`src/rtl/floor_call_panel.sv`:
```
// Call-button front end for the elevator controller: sync + debounce per floor, pending-call latch,
// round-robin one-shot issue of calls. Optional re-issue timeout when PANEL_RESEND_EN is defined.

module floor_call_debounce #(
   parameter int DEBOUNCE_CYCLES = 8
) (
   input  logic clk,
   input  logic reset,
   input  logic btn,
   output logic level
);
   localparam int CNT_W = $clog2(DEBOUNCE_CYCLES + 1);

   logic             s1, s2;
   logic [CNT_W-1:0] cnt;

   always_ff @(posedge clk or posedge reset) begin
      if (reset) begin
         s1    <= 1'b0;
         s2    <= 1'b0;
         cnt   <= '0;
         level <= 1'b0;
      end else begin
         s1 <= btn;
         s2 <= s1;
         if (s2 == level) begin
            cnt <= '0;
         end else if (cnt == CNT_W'(DEBOUNCE_CYCLES - 1)) begin
            level <= s2;
            cnt   <= '0;
         end else begin
            cnt <= cnt + 1'b1;
         end
      end
   end
endmodule

module floor_call_panel #(
   parameter int NUM_FLOORS      = 4,
   parameter int DEBOUNCE_CYCLES = 8,
   parameter int GAP_CYCLES      = 2,
   parameter int RESEND_CYCLES   = 64,
   localparam int FLOOR_W        = $clog2(NUM_FLOORS)
) (
   input  logic                  clk,
   input  logic                  reset,
   input  logic [NUM_FLOORS-1:0] call_btn,
   input  logic [FLOOR_W-1:0]    car_floor,
   input  logic                  car_door_open,
   output logic [FLOOR_W-1:0]    floor_request,
   output logic                  request_valid,
   output logic [NUM_FLOORS-1:0] call_lamp
);
   localparam int GAP_W    = (GAP_CYCLES > 1) ? $clog2(GAP_CYCLES) : 1;
   localparam int GAP_LAST = (GAP_CYCLES > 0) ? GAP_CYCLES - 1 : 0;

   typedef enum logic [1:0] {IDLE, ISSUE, GAP} state_t;

   state_t                state, state_nxt;
   logic [NUM_FLOORS-1:0] db, db_q, press, clr, pending, sent, avail, set_sent;
   logic [FLOOR_W-1:0]    rr, sel;
   logic [GAP_W-1:0]      gap_cnt;
   logic                  resend_fire;

   genvar f;
   generate
      for (f = 0; f < NUM_FLOORS; f++) begin : g_lane
         floor_call_debounce #(.DEBOUNCE_CYCLES(DEBOUNCE_CYCLES)) u_db (
            .clk   (clk),
            .reset (reset),
            .btn   (call_btn[f]),
            .level (db[f])
         );
         // Out-of-range car_floor values never match any lane, so they clear nothing.
         assign clr[f]      = car_door_open && (car_floor == FLOOR_W'(f));
         assign set_sent[f] = (state == ISSUE) && (floor_request == FLOOR_W'(f));
      end
   endgenerate

   assign press     = db & ~db_q;
   assign avail     = pending & ~sent;
   assign call_lamp = pending;

   // First available floor at or above rr, wrapping.
   always_comb begin
      logic hit;
      hit = 1'b0;
      sel = '0;
      for (int i = 0; i < NUM_FLOORS; i++) begin
         if (!hit && avail[(int'(rr) + i) % NUM_FLOORS]) begin
            hit = 1'b1;
            sel = FLOOR_W'((int'(rr) + i) % NUM_FLOORS);
         end
      end
   end

`ifdef PANEL_RESEND_EN
   localparam int RS_W = $clog2(RESEND_CYCLES + 1);
   logic [RS_W-1:0] rs_cnt;
   logic            outstanding;

   assign outstanding = |(pending & sent);
   assign resend_fire = outstanding && !car_door_open && (rs_cnt == RS_W'(RESEND_CYCLES - 1));

   always_ff @(posedge clk or posedge reset) begin
      if (reset)                                     rs_cnt <= '0;
      else if (!outstanding || car_door_open || resend_fire) rs_cnt <= '0;
      else                                           rs_cnt <= rs_cnt + 1'b1;
   end
`else
   assign resend_fire = 1'b0;
`endif

   always_ff @(posedge clk or posedge reset) begin
      if (reset) state <= IDLE;
      else       state <= state_nxt;
   end

   always_comb begin
      state_nxt = state;
      case (state)
         IDLE:    if (|avail) state_nxt = ISSUE;
         ISSUE:   state_nxt = (GAP_CYCLES == 0) ? IDLE : GAP;
         GAP:     if (gap_cnt == GAP_W'(GAP_LAST)) state_nxt = IDLE;
         default: state_nxt = IDLE;
      endcase
   end

   always_comb begin
      request_valid = (state == ISSUE);
   end

   always_ff @(posedge clk or posedge reset) begin
      if (reset) begin
         db_q          <= '0;
         pending       <= '0;
         sent          <= '0;
         rr            <= '0;
         gap_cnt       <= '0;
         floor_request <= '0;
      end else begin
         db_q    <= db;
         // Clear dominates a same-cycle press: the car is already servicing that floor.
         pending <= (pending | press) & ~clr;
         if (resend_fire) sent <= set_sent & ~clr;
         else             sent <= (sent | set_sent) & ~clr;
         gap_cnt <= (state == GAP) ? gap_cnt + 1'b1 : '0;
         if (state == IDLE && |avail) floor_request <= sel;
         if (state == ISSUE) begin
            if (floor_request == FLOOR_W'(NUM_FLOORS - 1)) rr <= '0;
            else                                           rr <= floor_request + 1'b1;
         end
      end
   end
endmodule

```
`config.mk`:
```
export PLATFORM = ihp-sg13g2
export DESIGN_NAME = floor_call_panel
export DESIGN_NICKNAME = d
export VERILOG_FILES = /design/src/rtl/floor_call_panel.sv
export SDC_FILE = /design/constraint.sdc
export NUM_CORES = 1
export LEC_CHECK = 0
export ABC_CLOCK_PERIOD_IN_PS = 1400
export BUFFER_PORTS_ARGS = -buffer_cell sg13g2_buf_4
export CAP_MARGIN = 30
export CELL_PAD_IN_SITES_DETAIL_PLACEMENT = 1
export CELL_PAD_IN_SITES_GLOBAL_PLACEMENT = 2
export CORE_MARGIN = 22
export CORE_UTILIZATION = 35
export CTS_CLUSTER_SIZE = 8
export DETAILED_ROUTE_END_ITERATION = 10
export GPL_ROUTABILITY_DRIVEN = 0
export GPL_TIMING_DRIVEN = 0
export PLACE_DENSITY = 0.8
export SLEW_MARGIN = 20
export SYNTH_ARGS = -nofsm -noshare
export SYNTH_HDL_FRONTEND = slang
export SYNTH_SLANG_ARGS = --single-unit
```
`constraint.sdc`:
```
create_clock -name clk -period 1.4 [get_ports clk]
set_input_delay 0.14 -clock clk [delete_from_list [all_inputs] [get_ports clk]]
set_output_delay 0.14 -clock clk [all_outputs]
set_load 0.005 [all_outputs]
```
## After elaboration in Yosys (flattened, before gate mapping)

Cells that the tools add are included.

- Register bits after elaboration: 47
- Bits of input ports: 9
- Output and inout bits: 7
- Logic and storage cells: 128

- Add/subtract/negate cells: 9
- Order comparisons: 4
- Equality and inequality tests: 18
- Muxes and demuxes: 31
- Bitwise gates (word level): 16
- Reduce and logical (&&, ||, !) cells: 27

Operators by type and width:

| cell | count |
|---|---|
| $mux 4 | 8 |
| $add 4x1->4 const B | 4 |
| $and 4x4->4 | 4 |
| $eq 4x3->1 const B | 4 |
| $mux 2 | 7 |
| $logic_and 1x1->1 | 12 |
| $lt 3x4->1 const B | 3 |
| $not 4->4 | 3 |
| $mux 1 | 11 |
| $eq 2x2->1 const B | 5 |
| $reduce_and 2->1 | 5 |
| $bmux 1 s2 | 4 |
| $or 4x4->4 | 2 |
| $eq 2x1->1 const B | 3 |
| $logic_not 2->1 | 3 |
| $pmux 2 s3 | 1 |
| $reduce_or 2->1 | 3 |
| $add 2x1->2 const B | 2 |
| $add 2x2->2 const B | 2 |
| $eq 1x1->1 | 4 |
| $not 1->1 | 4 |
| $reduce_or 4->1 | 1 |
| $and 1x1->1 const A | 3 |
| $logic_not 1->1 | 3 |
| 4 further kinds | 4 |

## Depth between registers and ports, before layout

Gate-level depths: netlist of the first run.

- Word-level depth: 14
- Depth in mapped cells: 5

## Cells and area by module

A second synthesis of the first run with hierarchy kept.

- Cells, all modules: 157
- Area, all modules: 3371.1 um^2

By module, submodules not included:

| module | instances | cells an instance | area an instance (um^2) | sequential area each (um^2) |
|---|---|---|---|---|
| floor_call_debounce | 4 | 20 | 473.6 | 342.9 |
| floor_call_panel | 1 | 77 | 1476.9 | 930.8 |

## Worst setup path after synthesis of the first run

No wires, ideal clock.

- Kind: flip-flop to flip-flop
- Start: reg pending[3], in the netlist call_lamp[3]
- End: reg floor_request[0]
- Library setup time: 0.117 ns
- Arrival time: 0.784 ns
- Data required time: 1.283 ns
- Path slack: 0.499 ns
- Cell stages (with the launch flop): 6
- Period minus slack after synthesis: 0.901 ns
- Path through: dfrbpq_1 nor2b_2 nor4_1 or3_2 nor4_2 a21o_1

- Longest elaborated chain between the ends: 13
- Elaborated cells on any way between the ends: 27
- Classes of those cells: mux: 18; bitwise: 1; reduce/logical: 8

RTL lines:

| what | line | text |
|---|---|---|
| start: declaration | 60 | `logic [NUM_FLOORS-1:0] db, db_q, press, clr, pending, sent, avail, set_sent;` |
| start signal: assignment | 144 | `pending <= (pending \| press) & ~clr;` |
| $and 4x4->4 * | 81 | `assign avail = pending & ~sent;` |
| $bmux 1 s2 | 90 | `if (!hit && avail[(int'(rr) + i) % NUM_FLOORS]) begin` |
| $mux 1 (not written as such) | 90 |  |
| $mux 1 | 90 |  |
| $logic_not 1->1 | 90 |  |
| $logic_and 1x1->1 | 90 |  |
| $mux 1 | 90 |  |
| $logic_not 1->1 | 90 |  |
| $logic_and 1x1->1 | 90 |  |
| $mux 1 | 90 |  |
| $logic_not 1->1 | 90 |  |
| $logic_and 1x1->1 | 90 |  |
| $mux 2 | 90 |  |
| end signal: assignment | 148 | `if (state == IDLE && \|avail) floor_request <= sel;` |
| end: declaration | 50 | `output logic [FLOOR_W-1:0] floor_request,` |

Mark *: on every way between the ends. The rest lies on a longest branch, timed or not. The select of a mux whose other input is x is not followed.
A chain may end at the register's enable or synchronous reset.

## Final worst setup path of the first run

Same ends and word-level chain as after synthesis.

==> results of run 1 <==
[worst paths after layout]
kind                                    from                 to  cells after the start
setup reg to reg                call_lamp[3]   floor_request[0]                      5
hold reg to reg            g_lane[0].u_db.s1  g_lane[0].u_db.s2                      0
max in group asynchronous              reset            gap_cnt                      5
hold / removal                  car_floor[1]       call_lamp[3]                      2
setup / recovery                call_lamp[3]   floor_request[0]                      5
min in group asynchronous              reset            sent[3]                      3
[cell usage after synthesis]
library cell / n
nor4_2: 1
nand3_1: 6
and2_1: 1
nand2_1: 13
inv_1: 11
nor2_1: 26
mux2_1: 4
xor2_1: 5
a21oi_1: 11
or3_2: 1
nor2b_2: 5
dfrbpq_1: 47
nand2b_1: 2
nor3_1: 4
nor2b_1: 3
a221oi_1: 1
o21ai_1: 4
xnor2_1: 8
or2_1: 1
a22oi_1: 3
nor4_1: 2
a21o_1: 2
[flip-flops by register name, indices dropped and copies added, names as in the netlist]
register / cells
floor_request: 2
state: 2
g_lane.u_db.level: 4
gap_cnt: 1
g_lane.u_db.s1: 4
g_lane.u_db.cnt: 16
db_q: 4
rr: 2
sent: 4
g_lane.u_db.s2: 4
call_lamp: 4
[metal layers]
layer / vias to the layer above / share of wire, % / GRT usage, %
Metal4: 0 / 1.3 / 0
Metal5: - / 0 / 0
Metal2: 512 / 63 / 10.9
Metal3: 18 / 36 / 5.37
Metal1: 649 / - / -
[area by class of cell]
cell class                 count  area (um2)  area share [%]
clock buffer                   9         131            3.37
clock inverter                 1        5.44           0.140
inverter                      11        59.9            1.54
multi-input combinational    103        1030            26.5
sequential                    47        2300            59.4
timing repair buffer          28         348            8.99
[power groups by stage]
stage,Clock (mW),Sequential (mW),Combinational (mW)
2_1_floorplan,0,2.58,0.504
3_3_place_gp,0,2.62,0.692
3_5_place_dp,0,2.66,0.751
4_1_cts,0.531,2.63,0.765
5_1_grt,0.577,2.67,0.841
6_report,0.512,2.63,0.754
[logic make-up (layout without fill, tap and decap cells)]
logic type,count (synthesis),in the layout,share of synthesized area (%)
XOR/XNOR,13,13,5.56
flip-flops,47,47,67.9
AND/OR/NAND/NOR,65,65,16.5
AO/OA/AOI/OAI,21,21,6.15
buffers and inverters,11,49,1.77
multiplexers,4,4,2.14
[worst max-delay path, delay by kind of cell (launching register included)]
family / cells / cell delay (ns)
AO/OA/AOI/OAI: 1 / 0.10
flip-flops: 1 / 0.23
AND/OR/NAND/NOR: 4 / 0.59
==> flow_summary.toml, run 1 <==
[worst_setup_path]
worst_ep_required_time_ns = 1.51
cp_data_arrival_time_ns = 1.14
crit_slowest_cell = "dfrbpq_1"
path_max_fanout = 5
worstSetupEndpointType = "register"
worstPathCellList = "nor2b_2 -> nor4_1 -> or3_2 -> nor4_2 -> a21o_1"
critical_path_class = "register to register"
reg2reg_slack_ns = 0.37
max_stage_delay_ns = 0.23
setup.worst_path.start_class = "register"

[placed_design]
dpl.hpwl_mm = 4.05
dpl-instance-area_mm2 = 0.00367
place_ws_ns = 0.318
portBuffers = 15
placed_cells = 185

[floorplan]
die_h_um = 142
nWellTaps = 0
die_area_mm2 = 0.0203
io_pins = 16
rows = 25
dieWidth_um = 142
core_area_mm2 = 0.00925
initial_core_util_pct = 36.6

[clocking]
cts_buffers = 9
clock-sinks = 47
cts.hold.buffers_added = 4
clk_pin_slew_ns = 0.05
max-clock-path-buffers = 2
cts-root-buf = "buf_4"
cts_tree = "done"
clock_latency_ns = 0.23
cts_resized = 0
htree_levels = 3
post-cts-setup-buffers = 0

[grt]
grt_antenna_before_repair = 0
grt_pass1_wl_mm = 8.33
overflow = 0
grt_usage_pct = 3.89
grt_max_degree = 9
grt_pass1_vias = 1287

[timing]
max_freq_mhz = 972
layout_min_cycle_time_ns = 1.03
worst_clock_skew_ns = 0.00368
holdWs_ns = 0.0702
fin_tns_setup_ns = 0
post-route-period-util_pct = 73.5
slew-limit-headroom_pct = 90.7
finalSetupViolations = 0
drv_fanout = 0
hold_viol_final = 0
worstMarginPinSlew_ns = 0.234
slew_viol_final = 0
rsz0062_at_grt = "false"
timing.final.ws_setup_ns = 0.371

[yosys]
synth_cell_types = 22
yosysWarnings = 1
syn_area_mm2 = 0.00339
yosys.area.top_type_share_pct = 67.9
synth_seq_area_share_pct = 67.9
synthCells = 161
synth_top_area_cell = "dfrbpq_1"
syn_area_per_cell_um2 = 21.1
synthTopCellsByArea = "dfrbpq_1 68%, nor2_1 5.6%, xnor2_1 3.4%"
syn-num-nets = 170
synth-seq-cells = 47

[detailed_routing]
routed_via_density = 5.92
drt_iter0_markers = 46
wl_per_cell_um = 26.2
vias = 1179
drc = 0
metal3_length_mm = 1.89
dr_wl_metal4_um = 66
ant_nets = 0
totalWireLength_mm = 5.22
metal2Wirelength_mm = 3.26
first_pass_iters = 4

[power_and_ir_drop]
combPwrFrac_pct = 19.4
power.total_mw = 3.89
power_switching_uw = 862
p_seq_share_pct = 67.5
p_leak_nw = 343
powerDensity_mw_per_mm2 = 1000
switching_share_pct = 22.1
p_int_mw = 3.03
p_clk_share_pct = 13.1
ir_drop_mv = 10.3

[cells_and_area]
fillers = 607
final_core_util_pct = 41.9
final_cell_mix = "47 x dfrbpq_1, 26 x nor2_1, 24 x buf_4, 13 x nand2_1, 12 x inv_1"
n_antenna_cell = 0
area_growth_pct = 14.3
fin_area_mm2 = 0.00388
drive_above_1_share_pct = 15.6
instances_no_fill = 199
final_common_cell = "dfrbpq_1"
nets = 209

[min_path]
min_path_type = "primary input to register"

[run]
drv_cap = 0

[outcome]
status = "finished, final reports clean"
Note: power is estimated with default switching activity, not from simulation.
==> inputs of run 2 (changes only) <==
--- a/config.mk
+++ b/config.mk
@@ -5,7 +5,7 @@
 export SDC_FILE = /design/constraint.sdc
 export NUM_CORES = 1
 export LEC_CHECK = 0
-export ABC_CLOCK_PERIOD_IN_PS = 1400
+export ABC_CLOCK_PERIOD_IN_PS = 1000
 export BUFFER_PORTS_ARGS = -buffer_cell sg13g2_buf_4
 export CAP_MARGIN = 30
 export CELL_PAD_IN_SITES_DETAIL_PLACEMENT = 1
==> constraint.sdc (replaced) <==
create_clock -name clk -period 1 [get_ports clk]
set_input_delay 0.1 -clock clk [delete_from_list [all_inputs] [get_ports clk]]
set_output_delay 0.1 -clock clk [all_outputs]
set_load 0.005 [all_outputs]
==> flow_summary.toml, run 2 (synthesized netlist as in run 1, its figures left out) <==
[detailed_routing]
routed_via_density = 5.93
drc = 0
ant_nets = 0
vias = 1245
first_pass_iters = 4
wl_per_cell_um = 24.9
totalWireLength_mm = 5.24
drt_iter0_markers = 48

[worst_setup_path]
crit_end = "floor_request[1]"
rr_worst_depth = 6
worstSetupEndpointType = "register"
reg2reg_slack_ns = 0.01
critical_path_class = "register to register"
cp_data_arrival_time_ns = 1.08
startpoint = "call_lamp[3]"
r2r_start = "call_lamp[3]"
setup.worst_path.start_class = "register"
r2r_end = "floor_request[1]"
worst_ep_required_time_ns = 1.10
path_max_fanout = 4

[floorplan]
core_area_mm2 = 0.00925
initial_core_util_pct = 36.6
die_h_um = 142
io_pins = 16
dieWidth_um = 142
nWellTaps = 0
rows = 25
die_area_mm2 = 0.0203

[timing]
layout_min_cycle_time_ns = 0.986
rsz0062_at_grt = "true"
drv_fanout = 0
worstMarginPinSlew_ns = 0.241
slew_viol_final = 0
post-route-period-util_pct = 98.6
holdWs_ns = 0.0275
finalSetupViolations = 0
worst_clock_skew_ns = 0.00778
slew-limit-headroom_pct = 90.4
hold_viol_final = 0
max_freq_mhz = 1010

[power_and_ir_drop]
combPwrFrac_pct = 21.3
ir_drop_mv = 7.47
power.total_mw = 5.59
power_switching_mw = 1.26
p_clk_share_pct = 13.0
p_int_mw = 4.34
powerDensity_mw_per_mm2 = 1400
p_leak_nw = 332
switching_share_pct = 22.5
p_seq_share_pct = 65.7

[run]
drv_cap = 0

[cells_and_area]
fillers = 609
n_antenna_cell = 0
final_cell_mix = "43 x dfrbpq_1, 26 x nor2_1, 24 x buf_4, 18 x buf_1, 13 x nand2_1"
largest_reg_flops = 16
largest_register = "g_lane.u_db.cnt"
drive_above_1_share_pct = 19.0
nets = 220
final_common_cell = "dfrbpq_1"
area_growth_pct = 17.7

[clocking]
clock-sinks = 47
htree_levels = 3
clk_pin_slew_ns = 0.05
cts-root-buf = "buf_4"
max-clock-path-buffers = 2
cts_buffers = 9
clock_latency_ns = 0.23
cts_tree = "done"

[grt]
grt_antenna_before_repair = 0
overflow = 0
grt_max_degree = 9
grt_usage_pct = 3.99
grt_pass1_vias = 1306
grt_pass1_wl_mm = 8.47

[min_path]
min_path_type = "primary input to register"

[outcome]
status = "finished, final reports clean"

[placed_design]
portBuffers = 15
dpl.hpwl_mm = 3.89
-- run 2: cell count changes in the layout (fill, tap and decap cells not counted), sizes merged --
cell and change:
buf +11
-- run 2: metal layers --
layer	part of all wire, %	vias to the layer above	global-route usage, %	wire length, um
Metal2	60	554	11.0	3170
Metal1	-	672	-	-
Metal3	38	19	5.65	1980
Metal4	1.6	0	0	86
Metal5	0	-	0	0
-- run 2: power groups by stage --
stage	clock network [mW]	registers, mW	logic [mW]
2_1_floorplan	0	3.61	0.706
3_3_place_gp	0	3.67	0.969
3_5_place_dp	0	3.71	1.06
4_1_cts	0.756	3.68	1.09
5_1_grt	0.818	3.73	1.33
6_report	0.726	3.68	1.19
-- run 2: layout make-up --
| type | count | area (um2) | share of cell area, % |
|---|---|---|---|
| inverters | 11 | 61.7 | 1.55 |
| clock buffers | 9 | 131 | 3.27 |
| multi-input cells | 103 | 1050 | 26.3 |
| clock inverters | 1 | 5.44 | 0.136 |
| repair buffers | 39 | 432 | 10.8 |
| flip-flops and latches | 47 | 2310 | 57.9 |
-- run 2: worst min-delay path by stage --
stage,start,to,slack [ns],cells past startpoint
5_1_grt,car_floor[1],call_lamp[3],0.02,2
3_3_place_gp,g_lane[3].u_db.s1,g_lane[3].u_db.s2,0.18,0
3_5_place_dp,g_lane[3].u_db.s1,g_lane[3].u_db.s2,0.19,0
2_1_floorplan,call_btn[0],g_lane[0].u_db.s1,0.13,0
4_1_cts,car_floor[1],call_lamp[3],0.02,2
6_report,car_floor[1],call_lamp[3],0.03,2
-- run 2: critical path, cell delays in order (launching register included) --
cell and delay, ns:
dfrbpq_2 0.20, nor2b_2 0.11, buf_1 0.08, nor4_2 0.15, o21ai_1 0.10, a21o_1 0.13
a22oi_1 0.09
-- run 2: what timing repair did --
action,4_1_cts,5_1_grt
hold endpoints to repair,4,0
gates resized for setup,1,6
pin swaps,0,3
setup buffers,2,9
endpoints found under the setup margin,2,4
hold buffers,4,0
-- run 2: stage by stage --
| step | setup TNS, ns | cells | utilization [%] | setup slack [ns] | instance area [um2] |
|---|---|---|---|---|---|
| 2_1_floorplan | 0 | 161 | - | 0.0986 | 3390 |
| 3_3_place_gp | 0 | 176 | 39.0 | 0.00472 | 3610 |
| 3_5_place_dp | -0.345 | 185 | 39.7 | -0.0417 | 3680 |
| 4_1_cts | -0.00386 | 201 | 42.1 | -0.00386 | 3890 |
| 5_1_grt | -0.0514 | 210 | 43.1 | -0.0263 | 3990 |
| 6_report | 0 | 210 | 43.1 | 0.0143 | 3990 |
==> inputs of run 3 (changes only) <==
--- a/config.mk
+++ b/config.mk
@@ -16,7 +16,7 @@
 export DETAILED_ROUTE_END_ITERATION = 10
 export GPL_ROUTABILITY_DRIVEN = 0
 export GPL_TIMING_DRIVEN = 0
-export PLACE_DENSITY = 0.8
+export PLACE_DENSITY_LB_ADDON = 0.08
 export SLEW_MARGIN = 20
 export SYNTH_ARGS = -nofsm -noshare
 export SYNTH_HDL_FRONTEND = slang
==> flow_summary.toml, run 3 (synthesized netlist as in run 1, its figures left out) <==
[outcome]
status = "finished, final reports clean"

[power_and_ir_drop]
p_int_mw = 4.33
ir_drop_mv = 6.60
powerDensity_mw_per_mm2 = 1400
combPwrFrac_pct = 21.1
power_switching_mw = 1.24
switching_share_pct = 22.3
p_leak_nw = 332
p_seq_share_pct = 65.8
p_clk_share_pct = 13.1

[timing]
holdWs_ns = 0.0235
finalSetupViolations = 0
hold_viol_final = 0
slew-limit-headroom_pct = 90.6
slew_viol_final = 0
drv_fanout = 0
post-route-period-util_pct = 97.6
max_freq_mhz = 1020
rsz0062_at_grt = "true"
worst_clock_skew_ns = 0.00631
layout_min_cycle_time_ns = 0.976
worstMarginPinSlew_ns = 0.236

[clocking]
clock_latency_ns = 0.23
clock-sinks = 47
cts_buffers = 9
max-clock-path-buffers = 2
clk_pin_slew_ns = 0.05
htree_levels = 3
cts_tree = "done"
cts-root-buf = "buf_4"

[detailed_routing]
drc = 0
vias = 1257
routed_via_density = 5.99
drt_iter0_markers = 39
ant_nets = 0
dr_wl_metal4_um = 121
totalWireLength_mm = 5.29
metal2Wirelength_mm = 3.09
first_pass_iters = 4
metal3_length_mm = 2.08
wl_per_cell_um = 25.2

[grt]
overflow = 0
grt_antenna_before_repair = 0
grt_pass1_vias = 1372
grt_pass1_wl_mm = 8.75
grt_usage_pct = 4.02
grt_max_degree = 9

[worst_setup_path]
worst_ep_required_time_ns = 1.12
setup.worst_path.start_class = "register"
r2r_start = "call_lamp[3]"
worstSetupEndpointType = "register"
cp_data_arrival_time_ns = 1.10
critical_path_class = "register to register"
path_max_fanout = 5
reg2reg_slack_ns = 0.02
r2r_end = "floor_request[0]"
rr_worst_depth = 5

[cells_and_area]
drive_above_1_share_pct = 19.0
instances_no_fill = 210
largest_reg_flops = 16
nets = 220
n_antenna_cell = 0
fillers = 612
largest_register = "g_lane.u_db.cnt"
final_common_cell = "dfrbpq_1"
area_growth_pct = 17.5
final_cell_mix = "43 x dfrbpq_1, 26 x nor2_1, 25 x buf_4, 17 x buf_1, 13 x nand2_1"

[floorplan]
initial_core_util_pct = 36.6
die_h_um = 142
io_pins = 16
die_area_mm2 = 0.0203
dieWidth_um = 142
nWellTaps = 0
core_area_mm2 = 0.00925
rows = 25

[min_path]
hold_depth = 2
hp-start = "car_floor[1]"
hold_end = "call_lamp[3]"
min_path_type = "primary input to register"

[run]
drv_cap = 0

[placed_design]
placed_cells = 186
portBuffers = 15
dpl.hpwl_mm = 3.83
==> run 3: worst max path at each step <==
stage	start	to	cells after the start
after global placement	call_lamp[3]	floor_request[0]	5
after CTS	call_lamp[2]	floor_request[0]	5
final	call_lamp[3]	floor_request[0]	5
after floorplan	call_lamp[3]	floor_request[0]	5
after global routing	call_lamp[3]	floor_request[0]	5
after detailed placement	reset	db_q[2]	5
==> run 3: cell type report <==
class | count | area [um2] | area share, %
Timing Repair Buffer | 39 | 439 | 11.0
Clock inverter | 1 | 5.44 | 0.137
Multi-Input combinational cell | 103 | 1040 | 26.1
Inverter | 11 | 61.7 | 1.55
Sequential cell | 47 | 2310 | 57.9
Clock buffer | 9 | 131 | 3.28
==> run 3: power groups by stage <==
stage	Clock [mW]	Sequential, mW	Combinational, mW
floorplan	0	3.61	0.706
detailed placement	0	3.71	1.05
global route	0.824	3.72	1.32
global placement	0	3.68	0.987
CTS	0.756	3.67	1.13
finish	0.730	3.66	1.18
==> run 3: metal layers <==
metal   GRT usage (%)  vias up  part of all wire (%)
Metal5              0        -                     0
Metal4          0.117        0                   2.3
Metal3           5.84       23                    39
Metal2           10.7      561                    58
Metal1              -      673                     -
==> run 3: worst max-delay path, stage by stage, from the launching register on <==
cell and delay [ns]:
dfrbpq_2 0.20, nor2b_2 0.14, nor4_1 0.08, or3_2 0.20, nor4_2 0.15, a21o_1 0.09
==> run 3: stage by stage <==
stage / area [um2] / util (%) / power [mW] / worst slack, ns / TNS (ns)
floorplan: 3390 / - / 4.32 / 0.0986 / 0
global placement: 3610 / 39.0 / 4.67 / -0.00413 / -0.00413
detailed placement: 3680 / 39.8 / 4.76 / -0.0605 / -0.502
CTS: 3940 / 42.6 / 5.57 / 0.00946 / 0
global route: 3990 / 43.1 / 5.87 / -0.00728 / -0.00939
finish: 3990 / 43.1 / 5.57 / 0.0243 / 0
==> run 3: what timing repair did <==
action	4_1_cts	5_1_grt
pin swaps	0	3
setup buffers	6	4
setup endpoints to repair	3	4
hold buffers	4	0
hold endpoints to repair	4	0
cloned	0	0
gates resized for setup	3	5
